## config.mk

```make
export PLATFORM = asap7
export DESIGN_NAME = neo_engine
export DESIGN_NICKNAME = d
export VERILOG_FILES = /design/src/rtl/neo_pkg.sv /design/src/rtl/neo_window.sv /design/src/rtl/neo_engine.sv
export SDC_FILE = /design/constraint.sdc
export NUM_CORES = 1
export LEC_CHECK = 0
export BUFFER_PORTS_ARGS = -buffer_cell BUFx2_ASAP7_75t_R
export CAP_MARGIN = 20
export CELL_PAD_IN_SITES_DETAIL_PLACEMENT = 0
export CELL_PAD_IN_SITES_GLOBAL_PLACEMENT = 1
export CORE_MARGIN = 2.5
export CORE_UTILIZATION = 54
export CORNER = WC
export DETAILED_ROUTE_END_ITERATION = 7
export GPL_ROUTABILITY_DRIVEN = 0
export PLACE_DENSITY_LB_ADDON = 0.1
export SLEW_MARGIN = 20
export SYNTH_ARGS = -nofsm -noshare
export SYNTH_HDL_FRONTEND = slang
export SYNTH_SLANG_ARGS = --single-unit
```

## constraint.sdc

```tcl
# times in ps, capacitances in fF
create_clock -name Clk -period 1950 [get_ports Clk]
set_input_delay 390 -clock Clk [delete_from_list [all_inputs] [get_ports Clk]]
set_output_delay 390 -clock Clk [all_outputs]
set_load 1 [all_outputs]
```

## src/rtl/neo_pkg.sv

```systemverilog
// Shared types and helpers for the multi-channel Nonlinear Energy Operator engine.
package neo_pkg;

  typedef enum logic [2:0] {
    IDLE,
    READ,
    DRAIN,
    NEXTCH,
    FIN
  } neo_state_t;

  // Full-precision psi width: two 2N-bit products plus one bit for the difference.
  function automatic int neo_psi_w(input int n);
    return 2 * n + 1;
  endfunction

endpackage

```

## src/rtl/neo_window.sv

```systemverilog
// 3-tap sample window (x_prev, x_curr, x_next) with synchronous clear and shift enable,
// plus the combinational full-precision psi = x_curr^2 - x_prev*x_next.
module neo_window import neo_pkg::*; #(
  parameter  int N  = 8,
  localparam int PW = neo_psi_w(N)
) (
  input  logic                 clk,
  input  logic                 rst_n,
  input  logic                 clr,
  input  logic                 shift,
  input  logic signed [N-1:0]  din,
  output logic signed [PW-1:0] psi
);

  logic signed [N-1:0]   x_prev_q, x_curr_q, x_next_q;
  logic signed [N-1:0]   x_prev_d, x_curr_d, x_next_d;
  logic signed [2*N-1:0] prev_w, curr_w, next_w;
  logic signed [2*N-1:0] sq_w, cross_w;

  always_comb begin
    // NOTE: every always_comb output gets a default first, so no path can infer a latch.
    x_prev_d = x_prev_q;
    x_curr_d = x_curr_q;
    x_next_d = x_next_q;
    if (clr) begin
      x_prev_d = '0;
      x_curr_d = '0;
      x_next_d = '0;
    end else if (shift) begin
      x_prev_d = x_curr_q;
      x_curr_d = x_next_q;
      x_next_d = din;
    end
  end

  // NOTE: state flops use non-blocking assignments so all registers update together at the edge.
  always_ff @(posedge clk or negedge rst_n) begin
    if (!rst_n) begin
      x_prev_q <= '0;
      x_curr_q <= '0;
      x_next_q <= '0;
    end else begin
      x_prev_q <= x_prev_d;
      x_curr_q <= x_curr_d;
      x_next_q <= x_next_d;
    end
  end

  // Operands are sign-extended to 2N bits first; the exact products always fit there.
  assign prev_w  = $signed({{N{x_prev_q[N-1]}}, x_prev_q});
  assign curr_w  = $signed({{N{x_curr_q[N-1]}}, x_curr_q});
  assign next_w  = $signed({{N{x_next_q[N-1]}}, x_next_q});
  assign sq_w    = curr_w * curr_w;
  assign cross_w = prev_w * next_w;
  assign psi     = $signed({sq_w[2*N-1], sq_w}) - $signed({cross_w[2*N-1], cross_w});

endmodule

```

## src/rtl/neo_engine.sv

```systemverilog
// Multi-channel NEO engine: sweeps C channels of M samples from the sample RAM and writes psi
// to the result RAM. Optional threshold spike counter is enabled by defining NEO_THRESH_EN.
module neo_engine import neo_pkg::*; #(
  parameter  int N  = 8,
  parameter  int M  = 8,
  parameter  int C  = 1,
  localparam int AW = (C * M > 1) ? $clog2(C * M) : 1,
  localparam int PW = neo_psi_w(N)
) (
  input  logic                 Clk,
  input  logic                 reset,
  input  logic                 start,
  output logic                 busy,
  output logic                 done,
  output logic [AW-1:0]        raddr,
  input  logic signed [N-1:0]  rdata,
  output logic                 we,
  output logic [AW-1:0]        waddr,
  output logic signed [PW-1:0] wdata
`ifdef NEO_THRESH_EN
  ,
  input  logic signed [PW-1:0] thresh,
  output logic [AW:0]          spike_cnt,
  output logic                 spike_any
`endif
);

  localparam int MW = $clog2(M);
  localparam int TW = $clog2(M + 4);
  localparam int CW = (C > 1) ? $clog2(C) : 1;

  neo_state_t          state_q, state_d;
  logic [TW-1:0]       cnt_q, cnt_d;
  logic [CW-1:0]       ch_q, ch_d;
  logic [AW-1:0]       raddr_q, raddr_d;
  logic [AW-1:0]       waddr_q, waddr_d;
  logic signed [PW-1:0] wdata_q, wdata_d;
  logic                we_q, we_d;
  logic                busy_q, busy_d;
  logic                done_q, done_d;
  logic                win_clr, win_shift;
  logic signed [PW-1:0] psi;
  logic [MW-1:0]       k_w;
  logic                in_write, accept;

  neo_window #(.N(N)) u_window (
    .clk   (Clk),
    .rst_n (reset),
    .clr   (win_clr),
    .shift (win_shift),
    .din   (rdata),
    .psi   (psi)
  );

  // Cycle t within a channel computes the write for sample k = t-3 (presented at t+1).
  assign k_w      = MW'(cnt_q - TW'(3));
  assign in_write = ((state_q == READ) || (state_q == DRAIN)) &&
                    (cnt_q >= TW'(3)) && (cnt_q <= TW'(M + 2));
  assign accept   = (state_q == IDLE) && start;

  always_comb begin
    state_d   = state_q;
    cnt_d     = cnt_q;
    ch_d      = ch_q;
    raddr_d   = raddr_q;
    waddr_d   = waddr_q;
    wdata_d   = wdata_q;
    we_d      = 1'b0;
    busy_d    = busy_q;
    done_d    = 1'b0;
    win_clr   = 1'b0;
    win_shift = 1'b0;

    case (state_q)
      IDLE: begin
        if (start) begin
          state_d = READ;
          cnt_d   = '0;
          ch_d    = '0;
          raddr_d = '0;
          busy_d  = 1'b1;
          win_clr = 1'b1;
        end
      end
      READ: begin
        cnt_d     = cnt_q + TW'(1);
        win_shift = (cnt_q != '0);
        if (cnt_q == TW'(M - 1)) state_d = DRAIN;
        else                      raddr_d = raddr_q + AW'(1);
      end
      DRAIN: begin
        cnt_d     = cnt_q + TW'(1);
        win_shift = (cnt_q == TW'(M));
        if (cnt_q == TW'(M + 2)) state_d = NEXTCH;
      end
      NEXTCH: begin
        if (ch_q != CW'(C - 1)) begin
          state_d = READ;
          ch_d    = ch_q + CW'(1);
          cnt_d   = '0;
          raddr_d = raddr_q + AW'(1);
          win_clr = 1'b1;
        end else begin
          state_d = FIN;
          busy_d  = 1'b0;
          done_d  = 1'b1;
        end
      end
      FIN:     state_d = IDLE;
      default: state_d = IDLE;
    endcase

    if (in_write) begin
      we_d    = 1'b1;
      waddr_d = (AW'(ch_q) << MW) | AW'(k_w);
      // Edge samples have no full neighbourhood and are defined as zero.
      wdata_d = ((k_w == '0) || (k_w == MW'(M - 1))) ? '0 : psi;
    end
  end

  always_ff @(posedge Clk or negedge reset) begin
    if (!reset) begin
      state_q <= IDLE;
      cnt_q   <= '0;
      ch_q    <= '0;
      raddr_q <= '0;
      waddr_q <= '0;
      wdata_q <= '0;
      we_q    <= 1'b0;
      busy_q  <= 1'b0;
      done_q  <= 1'b0;
    end else begin
      state_q <= state_d;
      cnt_q   <= cnt_d;
      ch_q    <= ch_d;
      raddr_q <= raddr_d;
      waddr_q <= waddr_d;
      wdata_q <= wdata_d;
      we_q    <= we_d;
      busy_q  <= busy_d;
      done_q  <= done_d;
    end
  end

  assign busy  = busy_q;
  assign done  = done_q;
  assign raddr = raddr_q;
  assign we    = we_q;
  assign waddr = waddr_q;
  assign wdata = wdata_q;

`ifdef NEO_THRESH_EN
  logic signed [PW-1:0] thresh_q, thresh_d;
  logic [AW:0]          spike_cnt_q, spike_cnt_d;

  // Counts presented writes, so the final count settles on the edge that raises done.
  always_comb begin
    thresh_d    = thresh_q;
    spike_cnt_d = spike_cnt_q;
    if (accept) begin
      thresh_d    = thresh;
      spike_cnt_d = '0;
    end else if (we_q && (wdata_q > thresh_q)) begin
      spike_cnt_d = spike_cnt_q + (AW + 1)'(1);
    end
  end

  always_ff @(posedge Clk or negedge reset) begin
    if (!reset) begin
      thresh_q    <= '0;
      spike_cnt_q <= '0;
    end else begin
      thresh_q    <= thresh_d;
      spike_cnt_q <= spike_cnt_d;
    end
  end

  assign spike_cnt = spike_cnt_q;
  assign spike_any = (spike_cnt_q != '0);
`else
  logic unused_accept;
  assign unused_accept = accept;
`endif

endmodule

```

Word level (Yosys, flattened, before mapping)
Index checks and enable logic that the tools add are counted.
Widths: inputs -> output; s select.
{ "totals": {"reg_bits": 58, "inputBits": 11, "out_inout_bits": 26, "elab_cells": 83} }
{ "op_classes": {"addsub": 5, "multipliers": 2, "n_lt_le_gt_ge": 2, "n_eq_ne": 13, "n_mux": 32, "reduce_logical": 17} }
{ "op_table": {"columns": ["operator", "n"], "rows": [
  ["$mux 8", 6],
  ["$mul 8x8->16", 2],
  ["$mux 3", 7],
  ["$mux 17", 1],
  ["$sub 16x16->17", 1],
  ["$pmux 3 s4", 1],
  ["$pmux 4 s3", 1],
  ["$mux 1", 9],
  ["$pmux 3 s3", 1],
  ["$reduce_and 3->1", 3],
  ["$eq 4x4->1 const B", 2],
  ["$mux 4", 2],
  ["$ne 2x2->1 const B", 4],
  ["$pmux 1 s2", 4],
  ["$eq 3x2->1 const B", 2],
  ["$logic_not 3->1", 2],
  ["$reduce_bool 3->1", 2],
  ["$add 4x1->4 const B", 1],
  ["$eq 4x3->1 const B", 1],
  ["$ge 4x2->1 const B", 1],
  ["$le 4x4->1 const B", 1],
  ["$ne 2x1->1 const B", 2],
  ["$reduce_and 4->1", 1],
  ["$reduce_bool 2->1", 2],
  ["10 further kinds", 12]
]} }

Depth between registers and ports, before layout
Gate-level depths: netlist of the first run.
{ "depth": {"word_depth": 5, "mapped_depth": 21, "depth_no_buf": 20} }

Hierarchy
A second synthesis of the first run with hierarchy kept.
{ "unflattened": {"hier_cells": 889, "area_unflattened_um2": 106.798} }
{ "modules_own_cells": {"columns": ["mod", "n_inst", "cells_each", "area_each_um2", "seq_area_each_um2"], "rows": [
  ["neo_window", 1, 697, 80.569, 9.098],
  ["neo_engine", 1, 192, 26.229, 12.510]
]} }

Worst setup path after synthesis of the first run
No wires, ideal clock.
{ "synth_timing": {"path_kind": "flip-flop to flip-flop", "startpoint": "register u_window.x_prev_q[7]", "endpoint": "register wdata_q[13], in the netlist wdata[13]", "setup_time_ps": 40.0, "t_arrival_ps": 1122.6, "t_required_ps": 1910.0, "path_slack_ps": 787.4, "path_stages_with_launch": 19, "n_path_buf": 1, "period_less_slack_ps": 1162.6, "cell_sequence": "DFFASRHQNx1 > BUFx2 > OR2x2 > FAx1 > INVx1 > XNOR2x2 > FAx1 > INVx1 > FAx1 > INVx1 > FAx1 > INVx1 > FAx1 > XOR2x2 > NAND2x1 > OR5x1 > NAND2x1 > XNOR2x2 > OAI22x1"} }
{ "synth_via": {"elab_chain_cells": 3} }
{ "synth_lines": {"columns": ["item", "line", "text"], "rows": [
  ["from (decl)", "neo_window.sv:15", "logic signed [N-1:0] x_prev_q, x_curr_q, x_next_q;"],
  ["from (signal assigned)", "neo_window.sv:43", "x_prev_q <= x_prev_d;"],
  ["$mul 8x8->16", "neo_window.sv:54", "assign cross_w = prev_w * next_w;"],
  ["$sub 16x16->17", "neo_window.sv:55", "assign psi = $signed({sq_w[2*N-1], sq_w}) - $signed({cross_w[2*N-1], cross_w});"],
  ["$mux 17", "neo_engine.sv:117", "wdata_d = ((k_w == '0) || (k_w == MW'(M - 1))) ? '0 : psi;"],
  ["to (signal assigned)", "neo_engine.sv:138", "wdata_q <= wdata_d;"],
  ["to (decl)", "neo_engine.sv:37", "logic signed [PW-1:0] wdata_q, wdata_d;"]
]} }
Every way passes these cells.
A chain may end at the register's enable or synchronous reset.

Worst setup path after layout of the first run
{ "layout_timing": {"startpoint": "register u_window.x_curr_q[7]", "endpoint": "register wdata_q[13], in the netlist wdata[13]"} }
{ "layout_via": {"elab_chain_cells": 3} }
{ "layout_lines": {"columns": ["item", "line", "text"], "rows": [
  ["from (decl)", "neo_window.sv:15", null],
  ["from (signal assigned)", "neo_window.sv:44", "x_curr_q <= x_curr_d;"],
  ["$mul 8x8->16", "neo_window.sv:53", "assign sq_w = curr_w * curr_w;"],
  ["$sub 16x16->17", "neo_window.sv:55", null],
  ["$mux 17", "neo_engine.sv:117", null]
]} }
Every way passes these cells.

==> results.md, run 1 <==
- Fill count: 1086
- Resized cells post-CTS: 0
- Ys async rst share: 100%
- IO Count: 37
- Clock Skews: between 7 and 8 ps
- Most common cell in the netlist: INVx1
- Min-delay worst type: register to register
- Worst-Margin Slew: about 230 ps
- Buffers on Ports: 36
- Worst-path clk slew: between 40 and 50 ps
- H-tree level count: 2
- Max Cap Viol: 0
- Setup ws final: roughly 640 ps
- CP arrival: 1370 ps
- Clock sink total: 56
- Setup TNS: 0 ps
- Routed WL: 1.98 mm
- CP endpoint kind: register
- Global Route Usage Sum: 6.78%
- Sequential fraction of the synthesis area: between 20% and 30%
- Share of cells above drive strength 1: roughly 30%
- Max-slew violations: 0
- Pre-CTS WS: 643 ps
- Design area: roughly 110 sq um
- Number of routed nets with antenna violations: 0
- Die width: ~19 um
- R2r setup slk: 641 ps
- Top_reg_cell synth: DFFASRHQNx1
- Normalized max-slew margin: 27.2%
- Synthesized area per cell: about 0.12 sq um
- Share of the clock period used by the worst path: between 60% and 70%
- Synth area leader: DFFASRHQNx1
- Setup-failing EPs final: 0
- Vias in the first global route: approximately 6.3k
- Die ar.: 358 sq um
- First-pass GRT wire length: between 3 and 4 mm
- Post-CTS Setup Bufs: 0
- Worst-case clock buffer depth: 2
- CORE AREA: around 190 sq um
- Min Tclk post-route: 1309 ps
- Synth top cells by count: INVx1, FAx1, BUFx2, DFFASRHQNx1, NOR2x1
- Fmax: 764 MHz
- Skew-Pair Late Insertion Delay: 91 ps
- CP Data Required Time: between 2000 and 2500 ps
- Status: finished, final reports clean
- Starting Density: between 50 and 60%
- Vias per cell: between 6 and 7
- Hold buffers post-CTS: 0
- Netlist Area Pre-Place: roughly 100 sq um
- Crit path kind: register to register
- Final core utilization: approximately three fifths
- Layout Nets: ~1.0k
- Worst Setup Start Kind: register
- Iteration-0 DRC Markers: ~220
- Synth Instances: 878
- Crit-path max FO: 13
- Area grow syn2layout: 4.19%
- Total of flip-flops plus latches after synthesis: 56
- Gr ovfl total: 0
- Site Rows: 50
- Final HPWL DP: roughly 1.7 mm
- Final hold vios: 0
- Placement Cell Area: 108 sq um
- Number of CTS-inserted buffers: 5
- Synth cell types: 39
- Post-synth top area share: roughly 20%
- Synth Warn #: 1
- CTS tree: built
- Drt wl/cell: about 1.9 um
- Synth area leaders: DFFASRHQNx1, FAx1, INVx1
- Height of the die: between 15 and 20 um
- DR pass1 iterations: 3
- RSZ-0062 raised after global routing: no
- DRC violations left: 0
- Via count: 6896
- Largest net degree at the start of global routing: 35
- Antenna cells: 0
- CTS root buf: BUFx4
## layer usage
layer,wire length (um),vias to the layer above,share of wire (%),GRT usage (%)
M7,0,-,0,0
M6,0,0,0,0
M5,15,2,0.76,0.730
M4,236,19,12,2.08
M3,963,394,49,13.2
M2,763,4018,39,16.9
M1,-,2463,-,-
## critical path: stages, from the launching register on
cell and delay, ps:
DFFASRHQNx1 169, INVx1 84, AND2x2 57, FAx1 84
INVx1 32, FAx1 65, INVx1 26, FAx1 61
INVx1 27, FAx1 61, INVx1 29, FAx1 63
INVx1 30, FAx1 165, OA211x2 90, AO21x1 45
OR5x1 81, NAND2x1 30, XNOR2x2 58, OAI22x1 21
## stage by stage
step / hold slack [ps] / cells
6_report: 82.9 / 1015
3_3_place_gp: 83.6 / 1007
3_5_place_dp: 84.6 / 1007
4_1_cts: 84.2 / 1015
5_1_grt: 86.8 / 1015
2_1_floorplan: 79.4 / 933
## final timing paths
| check | start | end | cells after the start |
|---|---|---|---|
| setup reg to reg | u_window.x_curr_q[7]$_DFFE_PN0P_ | wdata[13]$_DFFE_PN0P_ | 19 |
| hold reg to reg | busy$_DFFE_PN0P_ | busy$_DFFE_PN0P_ | 1 |
| max in group asynchronous | reset | u_window.x_curr_q[7]$_DFFE_PN0P_ | 2 |
| setup / recovery | u_window.x_curr_q[7]$_DFFE_PN0P_ | wdata[13]$_DFFE_PN0P_ | 19 |
| hold / removal | busy$_DFFE_PN0P_ | busy$_DFFE_PN0P_ | 1 |
| min in group asynchronous | reset | wdata[2]$_DFFE_PN0P_ | 1 |
## state kept, by name, indices dropped and copies added (netlist names), 3 cells and up
register	count
wdata	16
cnt_q	4
u_window.x_curr_q	8
u_window.x_next_q	8
raddr	3
u_window.x_prev_q	8
state_q	3
waddr	3
## cell type report
type	count	area, sq um	area share, %
flip-flops and latches	56	21.2	19.5
multi-input cells	547	69.4	63.6
repair buffers	38	2.78	2.55
well taps	100	2.92	2.67
inverters	210	9.21	8.45
clock inverters	1	0.321	0.294
clock buffers	7	0.787	0.722
tie cells	56	2.45	2.25
## logic make-up (layout without fill, tap and decap cells)
kind of cell / Yosys count / count (layout) / synth area share (%)
flops: 56 / 56 / 20.3
xor+xnor: 79 / 79 / 12.2
fa+ha+maj: 110 / 110 / 20.5
compound gates: 146 / 146 / 15.4
other cells: 1 / 56 / 0.0418
simple gates: 212 / 212 / 18.1
buf+inv: 274 / 256 / 13.4
## layout by cell type, fill, tap and decap left out, types with 5 or more instances in the layout
cell type | netlist | layout
AND2x2 | 26 | 26
AND3x1 | 15 | 15
AO21x1 | 42 | 41
AO22x1 | 11 | 11
AO32x1 | 5 | 5
AOI21x1 | 9 | 9
BUFx2 | 56 | 38
BUFx4 | 0 | 5
DFFASRHQNx1 | 56 | 56
FAx1 | 97 | 97
INVx1 | 208 | 208
MAJx2 | 13 | 13
NAND2x1 | 36 | 36
NOR2x1 | 54 | 54
OA211x2 | 32 | 32
OA21x2 | 24 | 24
OAI21x1 | 12 | 12
OR2x2 | 51 | 51
OR3x1 | 16 | 16
OR4x1 | 6 | 6
TIEHIx1 | 1 | 56
XNOR2x1 | 5 | 5
XNOR2x2 | 50 | 50
XOR2x2 | 24 | 24
Power of run 1 is left out: the tool's default activity adds up to more than one toggle a clock period on the data nets, which glitch-free logic cannot reach.
==> inputs of run 2 (changes only) <==
--- a/config.mk
+++ b/config.mk
@@ -10,7 +10,7 @@
 export CELL_PAD_IN_SITES_DETAIL_PLACEMENT = 0
 export CELL_PAD_IN_SITES_GLOBAL_PLACEMENT = 1
 export CORE_MARGIN = 2.5
-export CORE_UTILIZATION = 54
+export CORE_UTILIZATION = 50
 export CORNER = WC
 export DETAILED_ROUTE_END_ITERATION = 7
 export GPL_ROUTABILITY_DRIVEN = 0
==> constraint.sdc (replaced) <==
# times in ps, capacitances in fF
create_clock -name Clk -period 1320 [get_ports Clk]
set_input_delay 264 -clock Clk [delete_from_list [all_inputs] [get_ports Clk]]
set_output_delay 264 -clock Clk [all_outputs]
set_load 1 [all_outputs]
==> results.md, run 2 (same netlist as run 1, synthesis figures left out) <==
- Cells on worst reg2reg path: 19
- Crit-path most repeated cell: FAx1
- Slowest-stage cell, CP: FAx1
- Highest metal used: M5
- Max stage delay on crit path: approximately 160 ps
- Worst-Margin Slew: roughly 230 ps
- Crit. path cell count: 19
- Fmax: 798 MHz
- Setup TNS: 0 ps
- Drt wl/cell: between 1.5 and 2 um
- Die width: 19.5 um
- Via count: between 6k and 7k
- Gr ovfl total: 0
- Vias in the first global route: ~6.5k
- H-tree level count: 2
- Worst Setup SP: u_window.x_next_q[2]$_DFFE_PN0P_
- Largest net degree at the start of global routing: 35
- Hold buffers post-CTS: 0
- CP endpoint kind: register
- Max Cap Viol: 0
- R2r setup slk: 67 ps
- Crit-path leading delay family: adder cells
- Antenna cells: 0
- Resized cells post-CTS: 0
- Skew-Pair Late Insertion Delay: 93 ps
- CP arrival: about 1300 ps
- Worst Setup EP: wdata[13]$_DFFE_PN0P_
- Worst Setup Start Kind: register
- Layout Nets: between 1k and 1.5k
- Number of routed nets with antenna violations: 0
- Share of the clock period used by the worst path: roughly 95%
- Normalized max-slew margin: 28.5%
- M4 routed WL: ~180 um
- RR Endpoint: wdata[13]$_DFFE_PN0P_
- Final HPWL DP: 1.71 mm
- Crit path kind: register to register
- DRC violations left: 0
- Cell Chain, Critical Path: BUFx2, OR2x2, XOR2x2, XOR2x2, FAx1, INVx1, FAx1, INVx1, FAx1, INVx1, FAx1, INVx1, FAx1, OA211x2, AO21x1, OR5x1, NAND2x1, XNOR2x2, OAI22x1
- Iteration-0 DRC Markers: approximately 240
- Min-delay worst type: register to register
- RSZ-0062 raised after global routing: no
- Max reg flops: 16
- Final hold vios: 0
- Routed WL: about 2.0 mm
- Buf/Inv on CP: 5
- M3 wire len: 977 um
- Area grow syn2layout: 5.79%
- IO Count: 37
- Worst-path clk slew: between 50 and 60 ps
- Most frequent cells in the layout: INVx1, FAx1, BUFx2, DFFASRHQNx1, TIEHIx1
- Height of the die: 19.5 um
- Setup-failing EPs final: 0
- DR pass1 iterations: 4
- Clock Skews: approximately 8.6 ps
- Most common cell after layout, fill and taps aside: INVx1
- Crit-path max FO: 6
- Global Route Usage Sum: around 6.4%
- Die ar.: between 300 and 400 sq um
- Buffers on Ports: 36
- Min Tclk post-route: between 1000 and 1500 ps
- Share of cells above drive strength 1: 31.6%
- CTS tree: built
- WL M2: 803 um
- Starting Density: approximately half
- First-pass GRT wire length: approximately 3.3 mm
- Post-CTS Setup Bufs: 0
- Worst flop-to-flop path startpoint: u_window.x_next_q[2]$_DFFE_PN0P_
- Vias per cell: about 6.6
- Status: finished, final reports clean
- Worst-case clock buffer depth: 2
- CTS root buf: BUFx4
- Clock sink total: 56
- Site Rows: 52
- Number of CTS-inserted buffers: 5
- Max-slew violations: 0
- CORE AREA: just over 200 sq um
- CP Data Required Time: roughly 1400 ps
-- run 2: changes by cell type in the layout (fill, tap and decap cells not counted), sizes merged --
cell     previous run  this run
CKINVDC             1         0
BUF                45        67
INV               210       213
-- run 2: final cells by class --
| class | instances | area (sq um) |
|---|---|---|
| Fill cell | 1118 | 91.7 |
| Multi-Input combinational cell | 547 | 69.4 |
| Sequential cell | 56 | 21.2 |
| Inverter | 210 | 9.21 |
| Timing Repair Buffer | 62 | 4.62 |
| Tap cell | 104 | 3.03 |
| Tie cell | 56 | 2.45 |
| Clock buffer | 5 | 0.510 |
| Clock inverter | 3 | 0.321 |
-- run 2: how the worst min path moves through the flow --
stage | endpoint | slack [ps] | cells past startpoint | start
after CTS | busy$_DFFE_PN0P_ | 84 | 1 | busy$_DFFE_PN0P_
after global placement | busy$_DFFE_PN0P_ | 83 | 1 | busy$_DFFE_PN0P_
after global routing | wdata[3]$_DFFE_PN0P_ | 86 | 1 | wdata[3]$_DFFE_PN0P_
after detailed placement | busy$_DFFE_PN0P_ | 84 | 1 | busy$_DFFE_PN0P_
after floorplan | wdata[13]$_DFFE_PN0P_ | 79 | 1 | wdata[13]$_DFFE_PN0P_
final | busy$_DFFE_PN0P_ | 82 | 1 | busy$_DFFE_PN0P_
-- run 2: through the flow --
step	util (%)	hold WS, ps	setup WS [ps]	area [sq um]	cells
final	54.7	82.3	67.4	111	1043
after global routing	54.7	86.4	10.6	111	1043
after CTS	54.6	83.8	62.8	111	1041
after detailed placement	54.2	84.3	69.9	110	1033
after global placement	54.2	83.3	95.8	110	1033
after floorplan	-	79.4	157	107	933
-- run 2: layer usage --
layer	up-vias	global-route usage (%)
M3	324	12.7
M5	0	0.676
M6	0	0
M1	2514	-
M7	-	0
M2	4014	16.0
M4	14	1.65
Power of run 2 is left out for the same reason.
